Note: the PDK is modified. The flow below ran on IHP SG13G2 with a modified .lib file, in which the cells' delays, pin capacitances and power were randomly rescaled. The results are therefore not those of the original IHP SG13G2. The other PDK files (.lef, .gds, wire RC) are unchanged.

**config.mk**
```make
export PLATFORM = ihp-sg13g2
export DESIGN_NAME = bcd_time_of_day
export DESIGN_NICKNAME = d
export VERILOG_FILES = /design/src/rtl/bcd_time_of_day_pkg.sv /design/src/rtl/bcd_time_of_day_counter.sv /design/src/rtl/bcd_time_of_day.sv
export SDC_FILE = /design/constraint.sdc
export NUM_CORES = 1
export LEC_CHECK = 0
export ABC_AREA = 1
export BUFFER_PORTS_ARGS = -buffer_cell sg13g2_buf_2
export CAP_MARGIN = 20
export CELL_PAD_IN_SITES_DETAIL_PLACEMENT = 1
export CELL_PAD_IN_SITES_GLOBAL_PLACEMENT = 1
export CORE_MARGIN = 20
export CORE_UTILIZATION = 50
export CTS_CLUSTER_DIAMETER = 40
export DETAILED_ROUTE_END_ITERATION = 8
export LIB_FILES = /design/modified/sg13g2_stdcell_typ_1p20V_25C.lib
export PLACE_DENSITY = 0.91
export RECOVER_POWER = 100
export SLEW_MARGIN = 15
export SYNTH_ARGS = -nofsm -noshare
export SYNTH_HDL_FRONTEND = slang
export SYNTH_HIERARCHICAL = 1
export SYNTH_SLANG_ARGS = --single-unit
```
**constraint.sdc**
```tcl
create_clock -name CLK100MHZ -period 4.9 [get_ports CLK100MHZ]
set_input_delay 0.49 -clock CLK100MHZ [delete_from_list [all_inputs] [get_ports CLK100MHZ]]
set_output_delay 0.49 -clock CLK100MHZ [all_outputs]
set_load 0.03 [all_outputs]
```
**src/rtl/bcd_time_of_day_pkg.sv**
```systemverilog
// Shared definitions for the BCD wall clock: digit width, field limits
// and the binary/BCD conversion helpers used by the counters and the 12h view.
package bcd_time_of_day_pkg;

    localparam int DIGIT_W    = 4;
    localparam int BIN_W      = 7;
    localparam int SEC_MAX    = 59;
    localparam int MIN_MAX    = 59;
    localparam int HOUR_MAX   = 23;
    localparam int H12_OFFSET = 12;

    typedef logic [DIGIT_W-1:0] bcd_digit_t;

    typedef struct packed {
        bcd_digit_t tens;
        bcd_digit_t ones;
    } bcd_pair_t;

    function automatic bcd_pair_t bin_to_bcd(input logic [BIN_W-1:0] value);
        bcd_pair_t pair;
        pair.tens = 4'(value / 7'd10);
        pair.ones = 4'(value % 7'd10);
        return pair;
    endfunction

    function automatic logic [BIN_W-1:0] bcd_to_bin(input bcd_pair_t pair);
        return ({3'd0, pair.tens} * 7'd10) + {3'd0, pair.ones};
    endfunction

endpackage

```
**src/rtl/bcd_time_of_day_counter.sv**
```systemverilog
// Two-digit BCD modulo counter (0..MAX) that can advance by 0, 1 or 2 per cycle;
// wrap reports that a carry-in arrived while the field sat at MAX.
module bcd_mod_counter
    import bcd_time_of_day_pkg::*;
#(
    parameter int MAX = 59
) (
    input  logic       clk,
    input  logic       rst,
    input  logic       clr,
    input  logic [1:0] inc_amt,
    input  logic       carry_en,
    output logic [3:0] tens,
    output logic [3:0] ones,
    output logic       wrap
);

    localparam logic [BIN_W-1:0] MAX_V = BIN_W'(MAX);
    localparam logic [BIN_W-1:0] MOD_V = BIN_W'(MAX + 1);

    bcd_pair_t        value_r;
    logic [BIN_W-1:0] cur_s;
    logic [BIN_W-1:0] sum_s;
    logic [BIN_W-1:0] nxt_s;

    // Binary add with a single modulo correction (inc_amt never exceeds 2)
    always_comb begin
        cur_s = bcd_to_bin(value_r);
        sum_s = cur_s + {5'd0, inc_amt};
        if (sum_s > MAX_V) begin
            nxt_s = sum_s - MOD_V;
        end else begin
            nxt_s = sum_s;
        end
    end

    // Field state register; clear beats any increment
    always_ff @(posedge clk or posedge rst) begin
        if (rst) begin
            value_r <= '0;
        end else if (clr) begin
            value_r <= '0;
        end else if (inc_amt != 2'd0) begin
            value_r <= bin_to_bcd(nxt_s);
        end else begin
            value_r <= value_r;
        end
    end

    assign wrap = carry_en & (cur_s == MAX_V);
    assign tens = value_r.tens;
    assign ones = value_r.ones;

endmodule

```
**src/rtl/bcd_time_of_day.sv**
```systemverilog
// Wall-clock core: prescaler to a one-second tick, HH:MM:SS in BCD with
// same-edge carry ripple, set pulses, seconds clear and a 12h/24h hour view.
module bcd_time_of_day
    import bcd_time_of_day_pkg::*;
#(
    parameter int TICK_DIV = 100_000_000,
    parameter int DIV_W    = 27
) (
    input  logic       CLK100MHZ,
    input  logic       RESET,
    input  logic       run,
    input  logic       clear_sec,
    input  logic       inc_min,
    input  logic       inc_hour,
    input  logic       mode_12h,
    output logic       sec_tick,
    output logic [3:0] sec_tens,
    output logic [3:0] sec_ones,
    output logic [3:0] min_tens,
    output logic [3:0] min_ones,
    output logic [3:0] hour_tens,
    output logic [3:0] hour_ones,
    output logic       pm
);

    localparam logic [DIV_W-1:0] LAST_V = DIV_W'(TICK_DIV - 1);
    localparam logic [BIN_W-1:0] OFFS_V = BIN_W'(H12_OFFSET);

    logic [DIV_W-1:0] presc_r;
    logic             sec_tick_r;
    logic             tick_s;
    logic             min_carry_s;
    logic             hour_carry_s;
    logic [1:0]       sec_amt_s;
    logic [1:0]       min_amt_s;
    logic [1:0]       hour_amt_s;
    logic [3:0]       hour24_tens_s;
    logic [3:0]       hour24_ones_s;
    logic [BIN_W-1:0] hour_bin_s;
    logic [BIN_W-1:0] disp_bin_s;
    bcd_pair_t        disp_bcd_s;

    assign tick_s = run & (presc_r == LAST_V);

    // Prescaler; clear_sec restarts the second so the next tick is a full period away
    always_ff @(posedge CLK100MHZ or posedge RESET) begin
        if (RESET) begin
            presc_r <= '0;
        end else if (clear_sec) begin
            presc_r <= '0;
        end else if (tick_s) begin
            presc_r <= '0;
        end else if (run) begin
            presc_r <= presc_r + 1'b1;
        end else begin
            presc_r <= presc_r;
        end
    end

    // Tick pulse lands on the same edge as the time update
    always_ff @(posedge CLK100MHZ or posedge RESET) begin
        if (RESET) begin
            sec_tick_r <= 1'b0;
        end else begin
            sec_tick_r <= tick_s;
        end
    end

    assign sec_tick = sec_tick_r;

    // Set pulses add to the carry but never produce one themselves
    assign sec_amt_s  = {1'b0, tick_s & ~clear_sec};
    assign min_amt_s  = {1'b0, min_carry_s} + {1'b0, inc_min};
    assign hour_amt_s = {1'b0, hour_carry_s} + {1'b0, inc_hour};

    bcd_mod_counter #(.MAX(SEC_MAX)) u_sec (
        .clk      (CLK100MHZ),
        .rst      (RESET),
        .clr      (clear_sec),
        .inc_amt  (sec_amt_s),
        .carry_en (sec_amt_s[0]),
        .tens     (sec_tens),
        .ones     (sec_ones),
        .wrap     (min_carry_s)
    );

    bcd_mod_counter #(.MAX(MIN_MAX)) u_min (
        .clk      (CLK100MHZ),
        .rst      (RESET),
        .clr      (1'b0),
        .inc_amt  (min_amt_s),
        .carry_en (min_carry_s),
        .tens     (min_tens),
        .ones     (min_ones),
        .wrap     (hour_carry_s)
    );

    bcd_mod_counter #(.MAX(HOUR_MAX)) u_hour (
        .clk      (CLK100MHZ),
        .rst      (RESET),
        .clr      (1'b0),
        .inc_amt  (hour_amt_s),
        .carry_en (1'b0),
        .tens     (hour24_tens_s),
        .ones     (hour24_ones_s),
        .wrap     ()
    );

    assign hour_bin_s = bcd_to_bin({hour24_tens_s, hour24_ones_s});
    assign pm         = (hour_bin_s >= OFFS_V);

    // 12h view: midnight hour shows as 12, afternoon hours fold down by 12
    always_comb begin
        disp_bin_s = hour_bin_s;
        if (mode_12h) begin
            if (hour_bin_s == 7'd0) begin
                disp_bin_s = OFFS_V;
            end else if (hour_bin_s > OFFS_V) begin
                disp_bin_s = hour_bin_s - OFFS_V;
            end else begin
                disp_bin_s = hour_bin_s;
            end
        end else begin
            disp_bin_s = hour_bin_s;
        end
        disp_bcd_s = bin_to_bcd(disp_bin_s);
    end

    assign hour_tens = disp_bcd_s.tens;
    assign hour_ones = disp_bcd_s.ones;

endmodule

```
**ihp-sg13g2_excerpts/config.mk**
```make
# From ihp-sg13g2/config.mk (excerpt)
# The design's config.mk overrides what is set with ?=.
export DONT_USE_CELLS += \
sg13g2_lgcp_1 \
sg13g2_sighold \
sg13g2_slgcp_1 \
sg13g2_dfrbp_2
export IO_PLACER_V ?= Metal2
export IO_PLACER_H ?= Metal3
export MIN_ROUTING_LAYER    ?= Metal2
export MAX_ROUTING_LAYER    ?= Metal5
```
**ihp-sg13g2_excerpts/tech.lef**
```lef
# From ihp-sg13g2/lef/sg13g2_tech.lef (excerpt)
LAYER Metal2
  TYPE ROUTING ;
  DIRECTION VERTICAL ;
  PITCH 0.48 ;
  WIDTH 0.20 ;
END Metal2
LAYER Metal3
  TYPE ROUTING ;
  DIRECTION HORIZONTAL ;
  PITCH 0.42 ;
  WIDTH 0.20 ;
END Metal3
LAYER Metal4
  TYPE ROUTING ;
  DIRECTION VERTICAL ;
  PITCH 0.48 ;
  WIDTH 0.20 ;
END Metal4
LAYER Metal5
  TYPE ROUTING ;
  DIRECTION HORIZONTAL ;
  PITCH 0.42 ;
  WIDTH 0.20 ;
END Metal5
# From ihp-sg13g2/lef/sg13g2_stdcell.lef (excerpt)
SITE CoreSite
  CLASS CORE ;
  SIZE 0.48 BY 3.78 ;
END CoreSite
```
**ihp-sg13g2_excerpts/setRC.tcl**
```tcl
# From ihp-sg13g2/setRC.tcl (excerpt)
# Resistance in kohm and capacitance in pF, per um of wire. Final timing uses extracted values instead.
set_layer_rc -layer Metal2 -resistance 2.53519E-03 -capacitance 1.69121E-04
set_layer_rc -layer Metal3 -resistance 1.54329E-03 -capacitance 1.82832E-04
set_layer_rc -layer Metal4 -resistance 6.31424E-04 -capacitance 1.66454E-04
set_layer_rc -layer Metal5 -resistance 6.84051E-04 -capacitance 8.57431E-05
set_wire_rc -signal -resistance 2.07259E-03 -capacitance 1.73072E-04
set_wire_rc -clock -resistance 2.48603E-03 -capacitance 1.44812E-04
```
**ihp-sg13g2_excerpts/modified/cells.lib**
```liberty
/* modified .lib (not the original values) */
/* Excerpt of the modified library that the flow read. It holds, for a selection of cell families,
   the type with the most total area after synthesis (run 1). Some cells of the worst setup path
   after layout (run 1) are included. Delay tables are given for some arcs of that path, cut to the
   rows and columns near its slews and loads. Further tables are examples, with their first few
   index points only. Everything else is left out. */
/* /design/modified/sg13g2_stdcell_typ_1p20V_25C.lib (modified) */
library (sg13g2_stdcell_typ_1p20V_25C) {
  delay_model : table_lookup;
  capacitive_load_unit (1,pf);
  leakage_power_unit : "1pW";
  time_unit : "1ns";
  voltage_unit : "1V";
  nom_voltage : 1.2;
  power_lut_template (POWER_7x7ds1) {
    variable_1 : input_transition_time;
    variable_2 : total_output_net_capacitance;
  }
  lu_table_template (TIMING_DELAY_7x7ds1) {
    variable_1 : input_net_transition;
    variable_2 : total_output_net_capacitance;
  }
  power_lut_template (passive_POWER_7x1ds1) {
    variable_1 : input_transition_time;
  }
  cell (sg13g2_a21oi_1) {
    area : 9.072;
    cell_leakage_power : 148.82;
    pin (Y) {
      direction : "output";
      function : "!((A1*A2)+B1)";
      timing () {
        related_pin : "A1";
        timing_sense : negative_unate;
        timing_type : combinational;
        cell_rise (TIMING_DELAY_7x7ds1) {
          index_1 ("0.0186, 0.0966, 0.174");
          index_2 ("0.001, 0.0234");
          values ( \
            "0.0426883, 0.16262", \
            "0.0661095, 0.192157", \
            "0.0789303, 0.216991" \
          );
        }
      }
    }
    pin (A1) {
      direction : "input";
      capacitance : 0.00283308;
    }
    pin (A2) {
      direction : "input";
      capacitance : 0.00286652;
    }
    pin (B1) {
      direction : "input";
      capacitance : 0.00270559;
    }
  }
  cell (sg13g2_and3_1) {
    area : 12.7008;
    cell_leakage_power : 134.929;
    pin (X) {
      direction : "output";
      function : "(A*B*C)";
      timing () {
        related_pin : "A";
        timing_sense : positive_unate;
        timing_type : combinational;
        cell_rise (TIMING_DELAY_7x7ds1) {
          index_1 ("0.0186, 0.0966, 0.174");
          index_2 ("0.001, 0.0234");
          values ( \
            "0.0809104, 0.148957", \
            "0.10953, 0.178036", \
            "0.130364, 0.200252" \
          );
        }
      }
    }
    pin (A) {
      direction : "input";
      capacitance : 0.00243429;
    }
    pin (B) {
      direction : "input";
      capacitance : 0.00241383;
    }
    pin (C) {
      direction : "input";
      capacitance : 0.00242158;
    }
  }
  cell (sg13g2_buf_1) {
    area : 7.2576;
    cell_leakage_power : 107.007;
    pin (X) {
      direction : "output";
      function : "A";
      timing () {
        related_pin : "A";
        timing_sense : positive_unate;
        timing_type : combinational;
        cell_rise (TIMING_DELAY_7x7ds1) {
          index_1 ("0.0186, 0.0966");
          index_2 ("0.0234, 0.039");
          values ( \
            "0.0991709, 0.136646", \
            "0.128336, 0.165872" \
          );
        }
      }
    }
    pin (A) {
      direction : "input";
      capacitance : 0.00289714;
    }
  }
  cell (sg13g2_dfrbpq_1) {
    area : 48.9888;
    cell_leakage_power : 490.095;
    pin (Q) {
      direction : "output";
      function : "IQ";
      timing () {
        related_pin : "CLK";
        timing_sense : non_unate;
        timing_type : rising_edge;
        cell_rise (TIMING_DELAY_7x7ds1) {
          index_1 ("0.0186, 0.0966, 0.174");
          index_2 ("0.001, 0.0234, 0.039");
          values ( \
            "0.103166, 0.146227, 0.174816", \
            "0.127963, 0.171403, 0.200068", \
            "0.144904, 0.188265, 0.216923" \
          );
        }
      }
    }
    pin (CLK) {
      direction : "input";
      capacitance : 0.00310204;
      internal_power () {
        rise_power (passive_POWER_7x1ds1) {
          index_1 ("0.0186, 0.0966");
          values ( \
            "0.0102735, 0.00991427" \
          );
        }
      }
    }
    pin (D) {
      direction : "input";
      capacitance : 0.00158997;
    }
    pin (RESET_B) {
      direction : "input";
      capacitance : 0.00569706;
    }
    ff (IQ,IQN) {
      clear : "RESET_B'";
      clocked_on : "CLK";
      next_state : "D";
    }
  }
  cell (sg13g2_inv_1) {
    area : 5.4432;
    cell_leakage_power : 76.2339;
    pin (Y) {
      direction : "output";
      function : "!(A)";
      timing () {
        related_pin : "A";
        timing_sense : negative_unate;
        timing_type : combinational;
        cell_fall (TIMING_DELAY_7x7ds1) {
          index_1 ("0.0186, 0.0966");
          index_2 ("0.0234, 0.039, 0.0648");
          values ( \
            "0.041846, 0.0618326, 0.0948451", \
            "0.068353, 0.0901796, 0.123923" \
          );
        }
      }
    }
    pin (A) {
      direction : "input";
      capacitance : 0.00309685;
    }
  }
  cell (sg13g2_nand2_1) {
    area : 7.2576;
    cell_leakage_power : 80.4331;
    pin (Y) {
      direction : "output";
      function : "!(A*B)";
      timing () {
        related_pin : "A";
        timing_sense : negative_unate;
        timing_type : combinational;
        cell_fall (TIMING_DELAY_7x7ds1) {
          index_1 ("0.0186, 0.0966, 0.174");
          index_2 ("0.001, 0.0234, 0.039");
          values ( \
            "0.0165821, 0.0682781, 0.103336", \
            "0.0291122, 0.0910795, 0.126597", \
            "0.036175, 0.110659, 0.148605" \
          );
        }
      }
      internal_power () {
        related_pin : "B";
        rise_power (POWER_7x7ds1) {
          index_1 ("0.0186, 0.0966");
          index_2 ("0.001, 0.0234, 0.039");
          values ( \
            "0.00209078, 0.00224892, 0.00222247", \
            "0.00192727, 0.00210301, 0.00210858" \
          );
        }
      }
    }
    pin (A) {
      direction : "input";
      capacitance : 0.00305909;
    }
    pin (B) {
      direction : "input";
      capacitance : 0.00315681;
    }
  }
  cell (sg13g2_nor2_1) {
    area : 7.2576;
    cell_leakage_power : 116.093;
    pin (Y) {
      direction : "output";
      function : "!(A+B)";
      timing () {
        related_pin : "A";
        timing_sense : negative_unate;
        timing_type : combinational;
        cell_rise (TIMING_DELAY_7x7ds1) {
          index_1 ("0.0186, 0.0966");
          index_2 ("0.001, 0.0234, 0.039");
          values ( \
            "0.0222324, 0.091646, 0.139229", \
            "0.0347736, 0.108141, 0.155884" \
          );
        }
      }
      internal_power () {
        related_pin : "B";
        rise_power (POWER_7x7ds1) {
          index_1 ("0.0186, 0.0966, 0.174");
          index_2 ("0.001, 0.0234");
          values ( \
            "0.00294143, 0.0034916", \
            "0.00283158, 0.00315806", \
            "0.0030345, 0.00312893" \
          );
        }
      }
    }
    pin (A) {
      direction : "input";
      capacitance : 0.00288865;
    }
    pin (B) {
      direction : "input";
      capacitance : 0.00277311;
    }
  }
  cell (sg13g2_nor2b_1) {
    area : 9.072;
    pin (Y) {
      direction : "output";
      function : "!(A+!B_N)";
      timing () {
        related_pin : "B_N";
        timing_sense : positive_unate;
        timing_type : combinational;
        cell_rise (TIMING_DELAY_7x7ds1) {
          index_1 ("0.0966, 0.174, 0.3294");
          index_2 ("0.001, 0.0234");
          values ( \
            "0.0558774, 0.125602", \
            "0.0673042, 0.137125", \
            "0.0835598, 0.153802" \
          );
        }
      }
    }
    pin (A) {
      direction : "input";
      capacitance : 0.00277731;
    }
    pin (B_N) {
      direction : "input";
      capacitance : 0.00215263;
    }
  }
  cell (sg13g2_nor3_1) {
    area : 9.072;
    pin (Y) {
      direction : "output";
      function : "!(A+B+C)";
      timing () {
        related_pin : "A";
        timing_sense : negative_unate;
        timing_type : combinational;
        cell_rise (TIMING_DELAY_7x7ds1) {
          index_1 ("0.0186, 0.0966, 0.174");
          index_2 ("0.001, 0.0234");
          values ( \
            "0.0406863, 0.146069", \
            "0.0542402, 0.160582", \
            "0.0624716, 0.172082" \
          );
        }
      }
    }
    pin (A) {
      direction : "input";
      capacitance : 0.00286043;
    }
    pin (B) {
      direction : "input";
      capacitance : 0.00287115;
    }
    pin (C) {
      direction : "input";
      capacitance : 0.00275382;
    }
  }
  cell (sg13g2_nor4_1) {
    area : 10.8864;
    pin (Y) {
      direction : "output";
      function : "!(A+B+C+D)";
      timing () {
        related_pin : "B";
        timing_sense : negative_unate;
        timing_type : combinational;
        cell_rise (TIMING_DELAY_7x7ds1) {
          index_1 ("0.0186, 0.0966, 0.174");
          index_2 ("0.001, 0.0234");
          values ( \
            "0.0588157, 0.200242", \
            "0.0720985, 0.214177", \
            "0.0809813, 0.225309" \
          );
        }
      }
    }
    pin (A) {
      direction : "input";
      capacitance : 0.00283741;
    }
    pin (B) {
      direction : "input";
      capacitance : 0.00285285;
    }
    pin (C) {
      direction : "input";
      capacitance : 0.00282371;
    }
    pin (D) {
      direction : "input";
      capacitance : 0.00269096;
    }
  }
  cell (sg13g2_o21ai_1) {
    area : 9.072;
    cell_leakage_power : 121.574;
    pin (Y) {
      direction : "output";
      function : "!((A1+A2)*B1)";
      timing () {
        related_pin : "A1";
        timing_sense : negative_unate;
        timing_type : combinational;
        cell_rise (TIMING_DELAY_7x7ds1) {
          index_1 ("0.0186, 0.0966, 0.174");
          index_2 ("0.001, 0.0234");
          values ( \
            "0.062831, 0.210209", \
            "0.0896274, 0.24067", \
            "0.107051, 0.266739" \
          );
        }
      }
    }
    pin (A1) {
      direction : "input";
      capacitance : 0.00445045;
    }
    pin (A2) {
      direction : "input";
      capacitance : 0.00440959;
    }
    pin (B1) {
      direction : "input";
      capacitance : 0.00423671;
    }
  }
  cell (sg13g2_or2_1) {
    area : 9.072;
    cell_leakage_power : 79.2775;
    pin (X) {
      direction : "output";
      function : "(A+B)";
      timing () {
        related_pin : "A";
        timing_sense : positive_unate;
        timing_type : combinational;
        cell_rise (TIMING_DELAY_7x7ds1) {
          index_1 ("0.0186, 0.0966, 0.174");
          index_2 ("0.001, 0.0234");
          values ( \
            "0.042275, 0.0917557", \
            "0.0701478, 0.120021", \
            "0.0881227, 0.138648" \
          );
        }
      }
    }
    pin (A) {
      direction : "input";
      capacitance : 0.00237;
    }
    pin (B) {
      direction : "input";
      capacitance : 0.00220524;
    }
  }
  cell (sg13g2_tielo) {
    area : 7.2576;
    cell_leakage_power : 39.9151;
    pin (L_LO) {
      direction : "output";
      function : "0";
    }
  }
  cell (sg13g2_xnor2_1) {
    area : 14.5152;
    cell_leakage_power : 188.924;
    pin (Y) {
      direction : "output";
      function : "!(A^B)";
      timing () {
        related_pin : "A";
        timing_sense : non_unate;
        timing_type : combinational;
        cell_rise (TIMING_DELAY_7x7ds1) {
          index_1 ("0.0186, 0.0966");
          index_2 ("0.001, 0.0234, 0.039");
          values ( \
            "0.0315497, 0.108121, 0.160281", \
            "0.0475239, 0.126778, 0.17915" \
          );
        }
      }
    }
    pin (A) {
      direction : "input";
      capacitance : 0.00584666;
    }
    pin (B) {
      direction : "input";
      capacitance : 0.00529184;
    }
  }
}
```
The following results are with the modified .lib, not the original.
* Cells and area after synthesis (run 1), for the excerpt's cell types *
cells by type
  cell type                      count  area of all instances (sq um)
  dfrbpq_1                       50     2449.4
  nand2_1                        164    1190.2
  nor2_1                         110    798.3
  inv_1                          119    647.7
  nor3_1                         43     390.1
  xnor2_1                        21     304.8
  nor2b_1                        23     208.7
  o21ai_1                        16     145.2
  a21oi_1                        11     99.8
  nor4_1                         5      54.4
  and3_1                         3      38.1
  buf_1                          4      29.0
  or2_1                          3      27.2
  tielo                          3      21.8
  types not in the excerpt (15)  215    2271.6
  total                          790    8676.5

* Worst setup path after layout (run 1), arc by arc *
Extracted parasitics: loads include the wires, and delays are computed at the effective capacitance, not at the whole load.

launch
  path type = input-to-reg
  arrival at the input port = 0.4900 ns

arcs
  cell type       pins      edge in and out  wire delay to the input (ns)  slew at the input (ns)  output load (pF)  arc delay (ns)
  buf_1           A -> X    rise -> rise     0.0000                        0.0001                  0.0256            0.0974
  inv_1           A -> Y    rise -> fall     0.0003                        0.0949                  0.0291            0.0756
  nor4_1          B -> Y    fall -> rise     0.0004                        0.0597                  0.0037            0.0831
  nand3_1         A -> Y    rise -> fall     0.0000                        0.0688                  0.0049            0.0470
  nor4_1          C -> Y    fall -> rise     0.0000                        0.0391                  0.0112            0.1195
  nor2b_1         B_N -> Y  rise -> rise     0.0000                        0.1265                  0.0198            0.1188
  nand4_1         D -> Y    rise -> fall     0.0002                        0.0954                  0.0050            0.0773
  nor4_1          B -> Y    fall -> rise     0.0000                        0.0511                  0.0119            0.1334
  nand4_1         D -> Y    rise -> fall     0.0001                        0.1321                  0.0052            0.0830
  nor3_1          A -> Y    fall -> rise     0.0001                        0.0550                  0.0102            0.0904
  nor2_1          B -> Y    rise -> fall     0.0002                        0.0854                  0.0034            0.0253
  nor2_1          A -> Y    fall -> rise     0.0000                        0.0161                  0.0114            0.0539
  (+14 left out)  n/a       n/a              n/a                           n/a                     n/a               n/a
  nand2_1         B -> Y    rise -> fall     0.0001                        0.0368                  0.0159            0.0573
  nand2_2         A -> Y    fall -> rise     0.0002                        0.0547                  0.0105            0.0247
  nand2_1         A -> Y    rise -> fall     0.0002                        0.0208                  0.0036            0.0230
  nand2_1         A -> Y    fall -> rise     0.0000                        0.0187                  0.0036            0.0167
  nand2_1         A -> Y    rise -> fall     0.0000                        0.0155                  0.0114            0.0398
  nand2_2         A -> Y    fall -> rise     0.0001                        0.0411                  0.0044            0.0172
  nand2_1         A -> Y    rise -> fall     0.0000                        0.0128                  0.0160            0.0496
  nand2_1         A -> Y    fall -> rise     0.0001                        0.0554                  0.0108            0.0357
  nand2_2         A -> Y    rise -> fall     0.0002                        0.0320                  0.0070            0.0248
  nand2_2         A -> Y    fall -> rise     0.0000                        0.0191                  0.0092            0.0178
  nand2_2         A -> Y    rise -> fall     0.0001                        0.0206                  0.0071            0.0230
  nand2_2         A -> Y    fall -> rise     0.0001                        0.0266                  0.0022            0.0133

at the end point
  arrival = 2.6477 ns
  data required time = 5.0397 ns
  path slack = 2.3920 ns

The following results are with the modified .lib, not the original.
==> results of run 1 <==
-- how the worst min path moves through the flow --
stage                                        from                       to  slack [ns]  cells after the start
after floorplan           presc_r[16]$_DFFE_PP0P_  presc_r[16]$_DFFE_PP0P_        0.17                      2
after global placement     presc_r[5]$_DFFE_PP0P_   presc_r[5]$_DFFE_PP0P_        0.17                      2
after detailed placement   presc_r[5]$_DFFE_PP0P_   presc_r[5]$_DFFE_PP0P_        0.18                      2
after CTS                  presc_r[5]$_DFFE_PP0P_   presc_r[5]$_DFFE_PP0P_        0.19                      2
after global routing      presc_r[16]$_DFFE_PP0P_  presc_r[16]$_DFFE_PP0P_        0.20                      2
final                      presc_r[5]$_DFFE_PP0P_   presc_r[5]$_DFFE_PP0P_        0.18                      2
-- where the power goes --
| group | internal, uW | switching [uW] | total (uW) |
|---|---|---|---|
| registers | 533 | 14.3 | 548 |
| clock network | 114 | 103 | 218 |
| logic | 110 | 205 | 315 |
| total | 758 | 323 | 1080 |
-- state kept, by name, summed over array words and instances (netlist names) --
name         flops
sec_tick         1
presc_r         27
u_sec/tens       3
u_min/ones       4
u_hour/tens      4
u_sec/ones       4
u_hour/ones      4
u_min/tens       3
-- layer usage --
metal	up-vias	global-route usage [%]	share of wire (%)
Metal1	2579	-	-
Metal5	-	0.07318	0.23
Metal4	3	0.01568	2.7
Metal2	2157	22.70	60
Metal3	99	11.07	37
-- layout make-up --
type	count	area, um^2	area share, %
clock buffer	15	185.1	2.038
inverter	129	720.3	7.934
multi-input combinational	601	5347	58.89
sequential	50	2449	26.98
tie	11	79.83	0.8793
timing repair buffer	40	297.6	3.277
-- metrics by stage --
step	instances	area (um^2)	setup WS [ns]	hold slack, ns
4_1_cts	846	9206	2.632	0.1861
3_5_place_dp	831	9021	2.428	0.1782
5_1_grt	846	9079	2.145	0.1976
6_report	846	9079	2.392	0.1846
2_1_floorplan	795	8705	2.845	0.1687
3_3_place_gp	831	9021	2.620	0.1746
-- critical path, delay by kind of cell --
kind                   cells  cell delay (ns)
buffers and inverters      2             0.18
AOI/OAI and AO/OA          1             0.19
and+or+nand+nor           35             1.78
==> tab_implementation.tex, run 1 <==
\begin{tabular}{lr}
\hline
Metric & Value \\
\hline
\multicolumn{2}{l}{\textbf{Die}} \\
\quad Site row count & 34 \\
\quad Die width & 171.5 um \\
\quad Die Outline Area & 29420 um\^{}2 \\
\quad Starting Density & 51.35\% \\
\quad Core outline area & 16840 um\^{}2 \\
\quad Die span in y & 171.5 um \\
\quad Total number of tap cells & 0 \\
\quad Number of top-level pins & 33 \\
\multicolumn{2}{l}{\textbf{Clocking}} \\
\quad Number of CTS-inserted buffers & 9 \\
\quad Clock latency on the worst-skew pair & 0.21 ns \\
\quad TritonCTS clock tree & built \\
\quad Number of buffers on the longest clock path & 2 \\
\quad Post-CTS setup buffer count & 0 \\
\quad Root Driver & sg13g2\_buf\_4 \\
\quad H-tree Lvls & 3 \\
\quad Post-CTS Hold Buffers & 0 \\
\quad Sink Count & 50 \\
\quad Resized Gates After CTS & 0 \\
\quad Clock-pin transition on the worst setup and hold timing paths & 0.05 ns \\
\multicolumn{2}{l}{\textbf{STA}} \\
\quad Setup violators final & 0 \\
\quad Crit path time final & 2.508 ns \\
\quad Final count of hold timing violations & 0 \\
\quad Clock Skew & 0.002587 ns \\
\quad Max-slew violations & 0 \\
\quad Post-route fraction of the period consumed by the critical path & 51.18\% \\
\quad Setup repair after global routing missed its margin & no \\
\quad Max-fanout violation count & 0 \\
\quad Max\_slew headroom & 91.19\% \\
\quad Max frequency & 398.7 MHz \\
\quad Final sum of negative setup slack & 0 ns \\
\quad Worst slew pin tran & 0.2210 ns \\
\multicolumn{2}{l}{\textbf{Final layout}} \\
\quad Most frequent standard cell in the layout excluding fill and tap cells & sg13g2\_nand2\_1 \\
\quad Fill count & 1378 \\
\quad Antenna diode count & 0 \\
\quad Total Nets Final & 849 \\
\quad Signed area change from the synthesized netlist to the final layout & 4.994\% \\
\quad Top library cells by usage in the layout, fill and taps aside & sg13g2\_nand2\_1, sg13g2\_inv\_1, sg13g2\_nor2\_1, sg13g2\_nand2\_2, sg13g2\_nand3\_1 \\
\quad Layout cell share with drive strength beyond 1 & 14.07\% \\
\quad Utilization after layout & 53.91\% \\
\multicolumn{2}{l}{\textbf{Routing}} \\
\quad Detailed-routed wire length on Metal4 & 458 um \\
\quad Vias per Instance & 5.719 \\
\quad Final routed DRC violation total & 0 \\
\quad Average wire per cell in the routed design & 20.14 um \\
\quad DRT antenna net count & 0 \\
\quad Via count & 4838 \\
\quad Metal2 layer wirelength in the final routing & 10160 um \\
\quad DR pass1 iterations & 4 \\
\quad Drt initial violations & 270 \\
\quad Metal3 Wirelength & 6375 um \\
\quad Total wirelength of the detailed-routed design & 17040 um \\
\multicolumn{2}{l}{\textbf{Pwr}} \\
\quad Worst-case vdd ir drop & 1848 uV \\
\quad Tot Pwr & 1081 uW \\
\quad Leakage power of the design & 0.3267 uW \\
\quad Power Dens Cells & 119.0 nW/um\^{}2 \\
\multicolumn{2}{l}{\textbf{Placed design}} \\
\quad Placer Congestion & 0.4792 \\
\quad Detailed-placement wirelength estimate & 14170 um \\
\quad \# port buffers & 30 \\
\multicolumn{2}{l}{\textbf{Setup path}} \\
\quad Max stage delay cell, worst path & sg13g2\_a21oi\_1 \\
\quad Critical path peak fanout & 6 \\
\quad Crit path required time & 5.04 ns \\
\quad Launch instance of the worst register-to-register path & presc\_r[0]\$\_DFFE\_PP0P\_ \\
\quad Endpoint of the most critical register-to-register path & u\_hour/ones[2]\$\_DFFE\_PP0P\_ \\
\quad Critical Path End Type & flop \\
\quad Slowest Stage Delay on Critical Path & 0.19 ns \\
\quad Critical path destination & u\_hour/ones[2]\$\_DFFE\_PP0P\_ \\
\quad CP Launch Type & input port \\
\quad Critical Setup Path Class & in -> reg \\
\quad Depth of the worst register-to-register path & 39 \\
\quad Setup slack, reg-to-reg & 2.51 ns \\
\quad Critical Path AT & 2.65 ns \\
\quad First element of the critical path & run \\
\quad Cell mode on critical path & sg13g2\_nand2\_1 \\
\multicolumn{2}{l}{\textbf{Global routing}} \\
\quad Largest net degree at the start of global routing & 9 \\
\quad Total global-route track usage & 8.116\% \\
\quad Grt total ovfl & 0 \\
\quad Number of global-route vias before repair & 4987 \\
\quad Global-route wire length before repair & 28790 um \\
\quad Number of antenna violations at the first check in global routing & 0 \\
\multicolumn{2}{l}{\textbf{Synth}} \\
\quad Post-synthesis instance area & 8647 um\^{}2 \\
\quad Yosys Warn Count & 6 \\
\quad Synthesized instance count & 787 \\
\quad Mean cell area of the mapped netlist & 10.99 um\^{}2 \\
\multicolumn{2}{l}{\textbf{Flow run}} \\
\quad Maximum Capacitance Violations & 0 \\
\multicolumn{2}{l}{\textbf{Worst hold path}} \\
\quad Class of the tightest hold or removal check & reg -> reg \\
\multicolumn{2}{l}{\textbf{Outcome}} \\
\quad Run status & finished, final reports clean \\
\hline
\end{tabular}
Power figures use the tool's default switching activity.
==> run 2, diff against run 1 <==
--- a/config.mk
+++ b/config.mk
@@ -11,11 +11,11 @@
 export CELL_PAD_IN_SITES_DETAIL_PLACEMENT = 1
 export CELL_PAD_IN_SITES_GLOBAL_PLACEMENT = 1
 export CORE_MARGIN = 20
-export CORE_UTILIZATION = 50
+export CORE_UTILIZATION = 42
 export CTS_CLUSTER_DIAMETER = 40
 export DETAILED_ROUTE_END_ITERATION = 8
 export LIB_FILES = /design/modified/sg13g2_stdcell_typ_1p20V_25C.lib
-export PLACE_DENSITY = 0.91
+export PLACE_DENSITY = 0.82
 export RECOVER_POWER = 100
 export SLEW_MARGIN = 15
 export SYNTH_ARGS = -nofsm -noshare
==> constraint.sdc (replaced) <==
create_clock -name CLK100MHZ -period 2.15 [get_ports CLK100MHZ]
set_input_delay 0.215 -clock CLK100MHZ [delete_from_list [all_inputs] [get_ports CLK100MHZ]]
set_output_delay 0.215 -clock CLK100MHZ [all_outputs]
set_load 0.03 [all_outputs]
The following results are with the modified .lib, not the original.
==> run 2 against run 1 <==
Effect of this change:
- cell count up 0.35%
- core utilization down 7.2 points
- global-route usage down 0.95 points
- clock-buffer cell count unchanged
- critical path type is now reg -> reg
==> tab_implementation.tex, run 2 (synthesis results as in run 1) <==
\begin{tabular}{lr}
\hline
Metric & Value \\
\hline
\multicolumn{2}{l}{\textbf{Die}} \\
\quad Die width & 183.5 um (+7.0\%) \\
\quad Number of top-level pins & 33 (unchanged) \\
\quad Die Outline Area & 33670 um\^{}2 (+14\%) \\
\quad Die span in y & 183.5 um (+7.0\%) \\
\quad Core outline area & 20010 um\^{}2 (+19\%) \\
\quad Starting Density & 43.23\% (-8.1 points) \\
\quad Site row count & 37 (+8.8\%) \\
\quad Total number of tap cells & 0 (unchanged) \\
\multicolumn{2}{l}{\textbf{Flow run}} \\
\quad Maximum Capacitance Violations & 0 (unchanged) \\
\multicolumn{2}{l}{\textbf{Final layout}} \\
\quad Layout cell share with drive strength beyond 1 & 19.55\% (+5.5 points) \\
\quad Final cell area excluding filler cells & 9337 um\^{}2 (+2.8\%) \\
\quad Count of non-filler cells in the finished layout & 849 (+0.35\%) \\
\quad Total Nets Final & 852 (+0.35\%) \\
\quad Antenna diode count & 0 (unchanged) \\
\quad Max FFs per register & 27 (unchanged) \\
\quad Utilization after layout & 46.67\% (-7.2 points) \\
\quad Largest register by flop count & presc\_r \\
\quad Most frequent standard cell in the layout excluding fill and tap cells & sg13g2\_nand2\_1 \\
\quad Signed area change from the synthesized netlist to the final layout & 7.973\% \\
\quad Top library cells by usage in the layout, fill and taps aside & sg13g2\_nand2\_1, sg13g2\_inv\_1, sg13g2\_nor2\_1, sg13g2\_nand2\_2, sg13g2\_nand3\_1 \\
\multicolumn{2}{l}{\textbf{Routing}} \\
\quad DRT antenna net count & 0 (unchanged) \\
\quad Average wire per cell in the routed design & 20.56 um (+2.1\%) \\
\quad DR pass1 iterations & 4 (unchanged) \\
\quad Via count & 4822 (-0.33\%) \\
\quad Vias per Instance & 5.680 (-0.68\%) \\
\quad Drt initial violations & 208 (-23\%) \\
\quad Total wirelength of the detailed-routed design & 17460 um (+2.5\%) \\
\quad Final routed DRC violation total & 0 (unchanged) \\
\multicolumn{2}{l}{\textbf{STA}} \\
\quad Post-Route Hold Slack & 0.1850 ns (+0.0003910 ns) \\
\quad Max-fanout violation count & 0 (unchanged) \\
\quad Max\_slew headroom & 91.24\% (about the same) \\
\quad Crit path time final & 1.941 ns \\
\quad Max-slew violations & 0 (unchanged) \\
\quad Final count of hold timing violations & 0 (unchanged) \\
\quad Max frequency & 515.3 MHz \\
\quad Clock Skew & 0.004008 ns (+0.001421 ns) \\
\quad Worst slew pin tran & 0.2196 ns (-0.001357 ns) \\
\quad Post-route fraction of the period consumed by the critical path & 90.26\% \\
\quad Setup violators final & 0 (unchanged) \\
\multicolumn{2}{l}{\textbf{Placed design}} \\
\quad \# port buffers & 30 (unchanged) \\
\quad Detailed-placement wirelength estimate & 14850 um (+4.8\%) \\
\quad Cell count after placement & 832 (+0.12\%) \\
\quad Placer Congestion & 0.4951 (+3.3\%) \\
\quad Placed Area & 9028 um\^{}2 (about the same) \\
\multicolumn{2}{l}{\textbf{Setup path}} \\
\quad Max stage delay cell, worst path & sg13g2\_dfrbpq\_1 \\
\quad Critical path's top delay family & simple AND/OR/NAND/NOR gates \\
\quad Buffers plus inverters on the worst setup path & 0 (-2) \\
\quad Critical Path End Type & flop \\
\quad Cell mode on critical path & sg13g2\_nand2\_2 \\
\quad Critical path peak fanout & 5 (-1) \\
\quad Critical Setup Path Class & reg -> reg \\
\quad Critical Path AT & 2.03 ns (-0.62 ns) \\
\quad Crit path required time & 2.23 ns (-2.81 ns) \\
\quad Slowest Stage Delay on Critical Path & 0.14 ns (-0.05 ns) \\
\quad CP Launch Type & flop \\
\multicolumn{2}{l}{\textbf{Global routing}} \\
\quad Number of antenna violations at the first check in global routing & 0 (unchanged) \\
\quad Global-route wire length before repair & 29400 um (+2.1\%) \\
\quad Largest net degree at the start of global routing & 9 (unchanged) \\
\quad Total global-route track usage & 7.162\% (-0.95 points) \\
\quad Number of global-route vias before repair & 5040 (+1.1\%) \\
\quad Grt total ovfl & 0 (unchanged) \\
\multicolumn{2}{l}{\textbf{Clocking}} \\
\quad Number of CTS-inserted buffers & 9 (unchanged) \\
\quad TritonCTS clock tree & built \\
\quad Sink Count & 50 (unchanged) \\
\quad Clock-pin transition on the worst setup and hold timing paths & 0.03 ns (-0.02 ns) \\
\quad H-tree Lvls & 3 (unchanged) \\
\quad Number of buffers on the longest clock path & 2 (unchanged) \\
\quad Root Driver & sg13g2\_buf\_8 \\
\quad Clock latency on the worst-skew pair & 0.16 ns (-0.05 ns) \\
\quad Post-CTS Hold Buffers & 0 (unchanged) \\
\multicolumn{2}{l}{\textbf{Pwr}} \\
\quad Power Dens Cells & 292.9 nW/um\^{}2 (+150\%) \\
\quad Worst-case vdd ir drop & 3550 uV (+92\%) \\
\quad Leakage power of the design & 0.4629 uW (+42\%) \\
\quad Tot Pwr & 2735 uW (+150\%) \\
\multicolumn{2}{l}{\textbf{Worst hold path}} \\
\quad Class of the tightest hold or removal check & reg -> reg \\
\multicolumn{2}{l}{\textbf{Outcome}} \\
\quad Run status & finished, final reports clean \\
\hline
\end{tabular}
[run 2: cell types whose count changed in the layout (fill, tap and decap cells not counted), moves of 9 or more]
cell and delta:
sg13g2_buf_2 +23, sg13g2_buf_8 +9, sg13g2_nand2_2 +14, sg13g2_nand2_1 -14, sg13g2_buf_1 -20, sg13g2_buf_4 -9
[run 2: worst reg2reg max path, delay by kind of cell (launching register included)]
| kind | cells | stage delay, ns |
|---|---|---|
| compound gates | 1 | 0.10 |
| xor+xnor | 1 | 0.05 |
| flops | 1 | 0.14 |
| simple gates | 33 | 1.57 |
[run 2: final cells by class]
cell class                      instances  area [um^2]
Fill cell                            1602        10670
Multi-Input combinational cell        601         5460
Tie cell                               11        79.83
Clock buffer                           15        266.7
Timing Repair Buffer                   43        361.1
Sequential cell                        50         2449
Inverter                              129        720.3
[run 2: final timing paths]
kind / start / endpoint / slack (ns) / cells after the start
min reg2reg: presc_r[16]$_DFFE_PP0P_ / presc_r[16]$_DFFE_PP0P_ / 0.18 / 2
max: presc_r[14]$_DFFE_PP0P_ / u_hour/ones[1]$_DFFE_PP0P_ / 0.21 / 35
min in group asynchronous: RESET / presc_r[6]$_DFFE_PP0P_ / 0.34 / 2
max in group asynchronous: RESET / presc_r[21]$_DFFE_PP0P_ / 1.32 / 4
max reg2reg: presc_r[14]$_DFFE_PP0P_ / u_hour/ones[1]$_DFFE_PP0P_ / 0.21 / 35
min: presc_r[16]$_DFFE_PP0P_ / presc_r[16]$_DFFE_PP0P_ / 0.18 / 2
[run 2: report_power, final]
part,switching [uW],internal [uW],total [uW]
logic,482,271,753
registers,34.3,1220,1260
clock network,274,453,727
total,790,1940,2730
[run 2: stage by stage]
stage,worst slack [ns],TNS (ns)
5_1_grt,-0.01057,-0.01883
2_1_floorplan,0.3697,0
6_report,0.2095,0
3_5_place_dp,-0.002511,-0.004069
4_1_cts,0.05115,0
3_3_place_gp,0.1476,0
[run 2: metal layers]
metal   GRT usage, %  wire (um)
Metal4             0        356
Metal2         19.82      10310
Metal5             0          0
Metal3         9.997       6795
[run 2: timing repair]
item | in CTS | in global routing
resized for setup | 0 | 4
setup endpoints to repair | 0 | 8
setup buffers | 0 | 2
==> run 3, diff against run 2 <==
--- a/config.mk
+++ b/config.mk
@@ -15,10 +15,9 @@
 export CTS_CLUSTER_DIAMETER = 40
 export DETAILED_ROUTE_END_ITERATION = 8
 export LIB_FILES = /design/modified/sg13g2_stdcell_typ_1p20V_25C.lib
-export PLACE_DENSITY = 0.82
+export PLACE_DENSITY = 0.81
 export RECOVER_POWER = 100
 export SLEW_MARGIN = 15
 export SYNTH_ARGS = -nofsm -noshare
 export SYNTH_HDL_FRONTEND = slang
-export SYNTH_HIERARCHICAL = 1
 export SYNTH_SLANG_ARGS = --single-unit
The following results are with the modified .lib, not the original.
==> run 3 against run 2 <==
Effect of this change:
- setup slack got worse by 0.053 ns
- wire length decreased by 13%
- cell count decreased by 17%
- sequential cell count unchanged
- critical endpoint is now hour_ones[3]
==> tab_implementation.tex, run 3 <==
\begin{tabular}{lr}
\hline
Metric & Value \\
\hline
\multicolumn{2}{l}{\textbf{Global routing}} \\
\quad Grt total ovfl & 0 (unchanged) \\
\quad Global-route wire length before repair & 25170 um (-14\%) \\
\quad Number of antenna violations at the first check in global routing & 0 (unchanged) \\
\quad Number of global-route vias before repair & 4147 (-18\%) \\
\quad Largest net degree at the start of global routing & 9 (unchanged) \\
\quad Total global-route track usage & 6.723\% (-0.44 points) \\
\multicolumn{2}{l}{\textbf{Setup path}} \\
\quad Buffers plus inverters on the worst setup path & 2 (+2) \\
\quad Critical Path End Type & primary output \\
\quad CP Launch Type & flop \\
\quad Cell count along the critical path & 30 (-14\%) \\
\quad Critical path's top delay family & simple AND/OR/NAND/NOR gates \\
\quad Max stage delay cell, worst path & sg13g2\_dfrbpq\_2 \\
\quad Cell mode on critical path & sg13g2\_nand2\_2 \\
\quad Critical Path AT & 1.78 ns (-0.25 ns) \\
\quad Crit path required time & 1.93 ns (-0.30 ns) \\
\quad Slowest Stage Delay on Critical Path & 0.14 ns (about the same) \\
\quad Depth of the worst register-to-register path & 37 (+5.7\%) \\
\quad Critical Setup Path Class & reg -> out \\
\quad Critical path peak fanout & 5 (unchanged) \\
\multicolumn{2}{l}{\textbf{STA}} \\
\quad Clock Skew & 0.008850 ns (+0.004842 ns) \\
\quad Post-route fraction of the period consumed by the critical path & 92.73\% (+2.5 points) \\
\quad Final count of hold timing violations & 0 (unchanged) \\
\quad Max-slew violations & 0 (unchanged) \\
\quad Max frequency & 501.6 MHz (-2.7\%) \\
\quad Max\_slew headroom & 91.60\% (+0.36 points) \\
\quad Max-fanout violation count & 0 (unchanged) \\
\quad Crit path time final & 1.994 ns (+0.05320 ns) \\
\quad Worst slew pin tran & 0.2107 ns (-0.008955 ns) \\
\quad Post-Route Hold Slack & 0.1765 ns (-0.008444 ns) \\
\quad Setup violators final & 0 (unchanged) \\
\quad Post-route worst setup slack & 0.1563 ns (-0.05320 ns) \\
\multicolumn{2}{l}{\textbf{Die}} \\
\quad Die width & 175.5 um (-4.4\%) \\
\quad Starting Density & 43.21\% (about the same) \\
\quad Core outline area & 17840 um\^{}2 (-11\%) \\
\quad Site row count & 35 (-5.4\%) \\
\quad Number of top-level pins & 33 (unchanged) \\
\quad Die Outline Area & 30800 um\^{}2 (-8.5\%) \\
\quad Total number of tap cells & 0 (unchanged) \\
\quad Die span in y & 175.5 um (-4.4\%) \\
\multicolumn{2}{l}{\textbf{Routing}} \\
\quad Highest metal layer used by the detailed router & Metal4 \\
\quad Metal3 Wirelength & 6044 um (-11\%) \\
\quad DRT antenna net count & 0 (unchanged) \\
\quad Via count & 4076 (-15\%) \\
\quad Metal2 layer wirelength in the final routing & 8909 um (-14\%) \\
\quad Total wirelength of the detailed-routed design & 15260 um (-13\%) \\
\quad Detailed-routed wire length on Metal4 & 304 um (-15\%) \\
\quad Drt initial violations & 160 (-23\%) \\
\quad DR pass1 iterations & 4 (unchanged) \\
\quad Final routed DRC violation total & 0 (unchanged) \\
\quad Vias per Instance & 5.782 (+1.8\%) \\
\quad Average wire per cell in the routed design & 21.64 um (+5.3\%) \\
\multicolumn{2}{l}{\textbf{Synth}} \\
\quad Sequential cell area fraction in the yosys report & 31.77\% \\
\quad Synthesized instance count & 648 (-18\%) \\
\quad Post-synthesis instance area & 7711 um\^{}2 (-11\%) \\
\quad Yosys Warn Count & 1 (-5) \\
\quad Area contributors post-synth & sg13g2\_dfrbpq\_1, sg13g2\_nand2\_1, sg13g2\_nor2\_1 \\
\quad Flip-flop and latch count after synthesis & 50 \\
\quad Dominant combinational cell family by area after synthesis & simple AND/OR/NAND/NOR gates \\
\quad Main synth FF type & sg13g2\_dfrbpq\_1 \\
\quad Biggest area consumer among synthesized cells & sg13g2\_dfrbpq\_1 \\
\quad Cell variety after synth & 34 \\
\quad Fraction of synthesized cell area taken by the top area cell type & 31.77\% \\
\quad Leading cell types by count after synthesis & sg13g2\_nand2\_1, sg13g2\_inv\_1, sg13g2\_nor2\_1 \\
\quad Xor and xnor area share after synthesis & 6.212\% \\
\quad Mean cell area of the mapped netlist & 11.90 um\^{}2 (+8.3\%) \\
\quad Cell with the most instances after synthesis & sg13g2\_nand2\_1 \\
\quad Simple-gate share of the synthesized area & 47.34\% \\
\quad Post-synthesis compound-gate area fraction & 6.116\% \\
\quad Multiplexer fraction of the synthesized cell area & 0\% \\
\multicolumn{2}{l}{\textbf{Placed design}} \\
\quad Cell count after placement & 684 (-18\%) \\
\quad Post-Place Worst Slack & 0.2680 ns (+0.2705 ns) \\
\quad Detailed-placement wirelength estimate & 12680 um (-15\%) \\
\quad Placer Congestion & 0.4827 (-2.5\%) \\
\quad \# port buffers & 30 (unchanged) \\
\multicolumn{2}{l}{\textbf{Final layout}} \\
\quad Most frequent standard cell in the layout excluding fill and tap cells & sg13g2\_inv\_1 \\
\quad Total Nets Final & 708 (-17\%) \\
\quad Signed area change from the synthesized netlist to the final layout & 5.553\% \\
\quad Largest register by flop count & presc\_r \\
\quad Antenna diode count & 0 (unchanged) \\
\quad Layout cell share with drive strength beyond 1 & 14.75\% (-4.8 points) \\
\quad Fill count & 1413 (-12\%) \\
\quad Max FFs per register & 27 (unchanged) \\
\quad Multi-input gate area & 4531 um\^{}2 (-17\%) \\
\quad Utilization after layout & 45.61\% (-1.1 points) \\
\quad Count of non-filler cells in the finished layout & 705 (-17\%) \\
\quad Sequential cell area in the final layout & 2455 um\^{}2 (+0.22\%) \\
\quad Top library cells by usage in the layout, fill and taps aside & sg13g2\_inv\_1, sg13g2\_nand2\_1, sg13g2\_nor2\_1, sg13g2\_dfrbpq\_1, sg13g2\_nor3\_1 \\
\multicolumn{2}{l}{\textbf{Clocking}} \\
\quad Clock-pin transition on the worst setup and hold timing paths & 0.05 ns (+0.02 ns) \\
\quad Number of CTS-inserted buffers & 9 (unchanged) \\
\quad H-tree Lvls & 3 (unchanged) \\
\quad Sink Count & 50 (unchanged) \\
\quad Number of buffers on the longest clock path & 2 (unchanged) \\
\quad Clock latency on the worst-skew pair & 0.21 ns (+0.05 ns) \\
\quad Post-CTS Hold Buffers & 0 (unchanged) \\
\quad Root Driver & sg13g2\_buf\_4 \\
\quad TritonCTS clock tree & built \\
\multicolumn{2}{l}{\textbf{Outcome}} \\
\quad Run status & finished, final reports clean \\
\multicolumn{2}{l}{\textbf{Worst hold path}} \\
\quad Number of cells on the worst hold path & 4 (+2) \\
\quad Class of the tightest hold or removal check & in -> reg \\
\multicolumn{2}{l}{\textbf{Flow run}} \\
\quad Maximum Capacitance Violations & 0 (unchanged) \\
\hline
\end{tabular}
## run 3: layout make-up
class / instances / share of cell area (%)
Sequential cell: 50 / 30.16
Tie cell: 2 / 0.1783
Inverter: 106 / 7.200
Multi-Input combinational cell: 484 / 55.66
Timing Repair Buffer: 48 / 4.525
Clock buffer: 15 / 2.274
## run 3: timing repair
action / 4_1_cts / 5_1_grt
setup buffers: 0 / 6
resized for setup: 0 / 14
setup endpoints to repair: 0 / 4
## run 3: through the flow
stage / area, um^2 / setup TNS (ns)
final: 8139 / 0
after CTS: 8196 / 0
after global routing: 8139 / -0.03090
after floorplan: 7718 / 0
after detailed placement: 8011 / 0
after global placement: 8011 / 0
## run 3: worst min-delay path: cells and delay by family
family	cells	cell delay, ns
buf+inv	1	0.07
simple gates	3	0.09
## run 3: worst paths after layout
path	startpoint	to	slack [ns]
max	u_hour.tens[1]$_DFFE_PP0P_	hour_ones[3]	0.16
min	run	presc_r[8]$_DFFE_PP0P_	0.18
max reg2reg	u_min.tens[0]$_DFFE_PP0P_	u_hour.ones[2]$_DFFE_PP0P_	0.25
min reg2reg	presc_r[13]$_DFFE_PP0P_	presc_r[13]$_DFFE_PP0P_	0.18
max in group asynchronous	RESET	presc_r[25]$_DFFE_PP0P_	1.47
min in group asynchronous	RESET	u_min.tens[1]$_DFFE_PP0P_	0.21
## run 3: kinds of logic (layout without fill, tap and decap cells)
kind of cell | count (synthesis) | count (layout)
AOI/OAI and AO/OA | 48 | 48
buffers and inverters | 113 | 169
xor gates and xnor gates | 33 | 33
other | 1 | 2
DFF | 50 | 50
and+or+nand+nor | 403 | 403
## run 3: metal layers
layer   vias to the layer above  global-route usage [%]
Metal3                       55                   9.622
Metal5                        -                       0
Metal4                        0                       0
Metal1                     2168                       -
Metal2                     1853                   18.32
Power of run 3 is not shown: default switching activity piles up to over one toggle a cycle in this logic, so the estimate is an artifact.
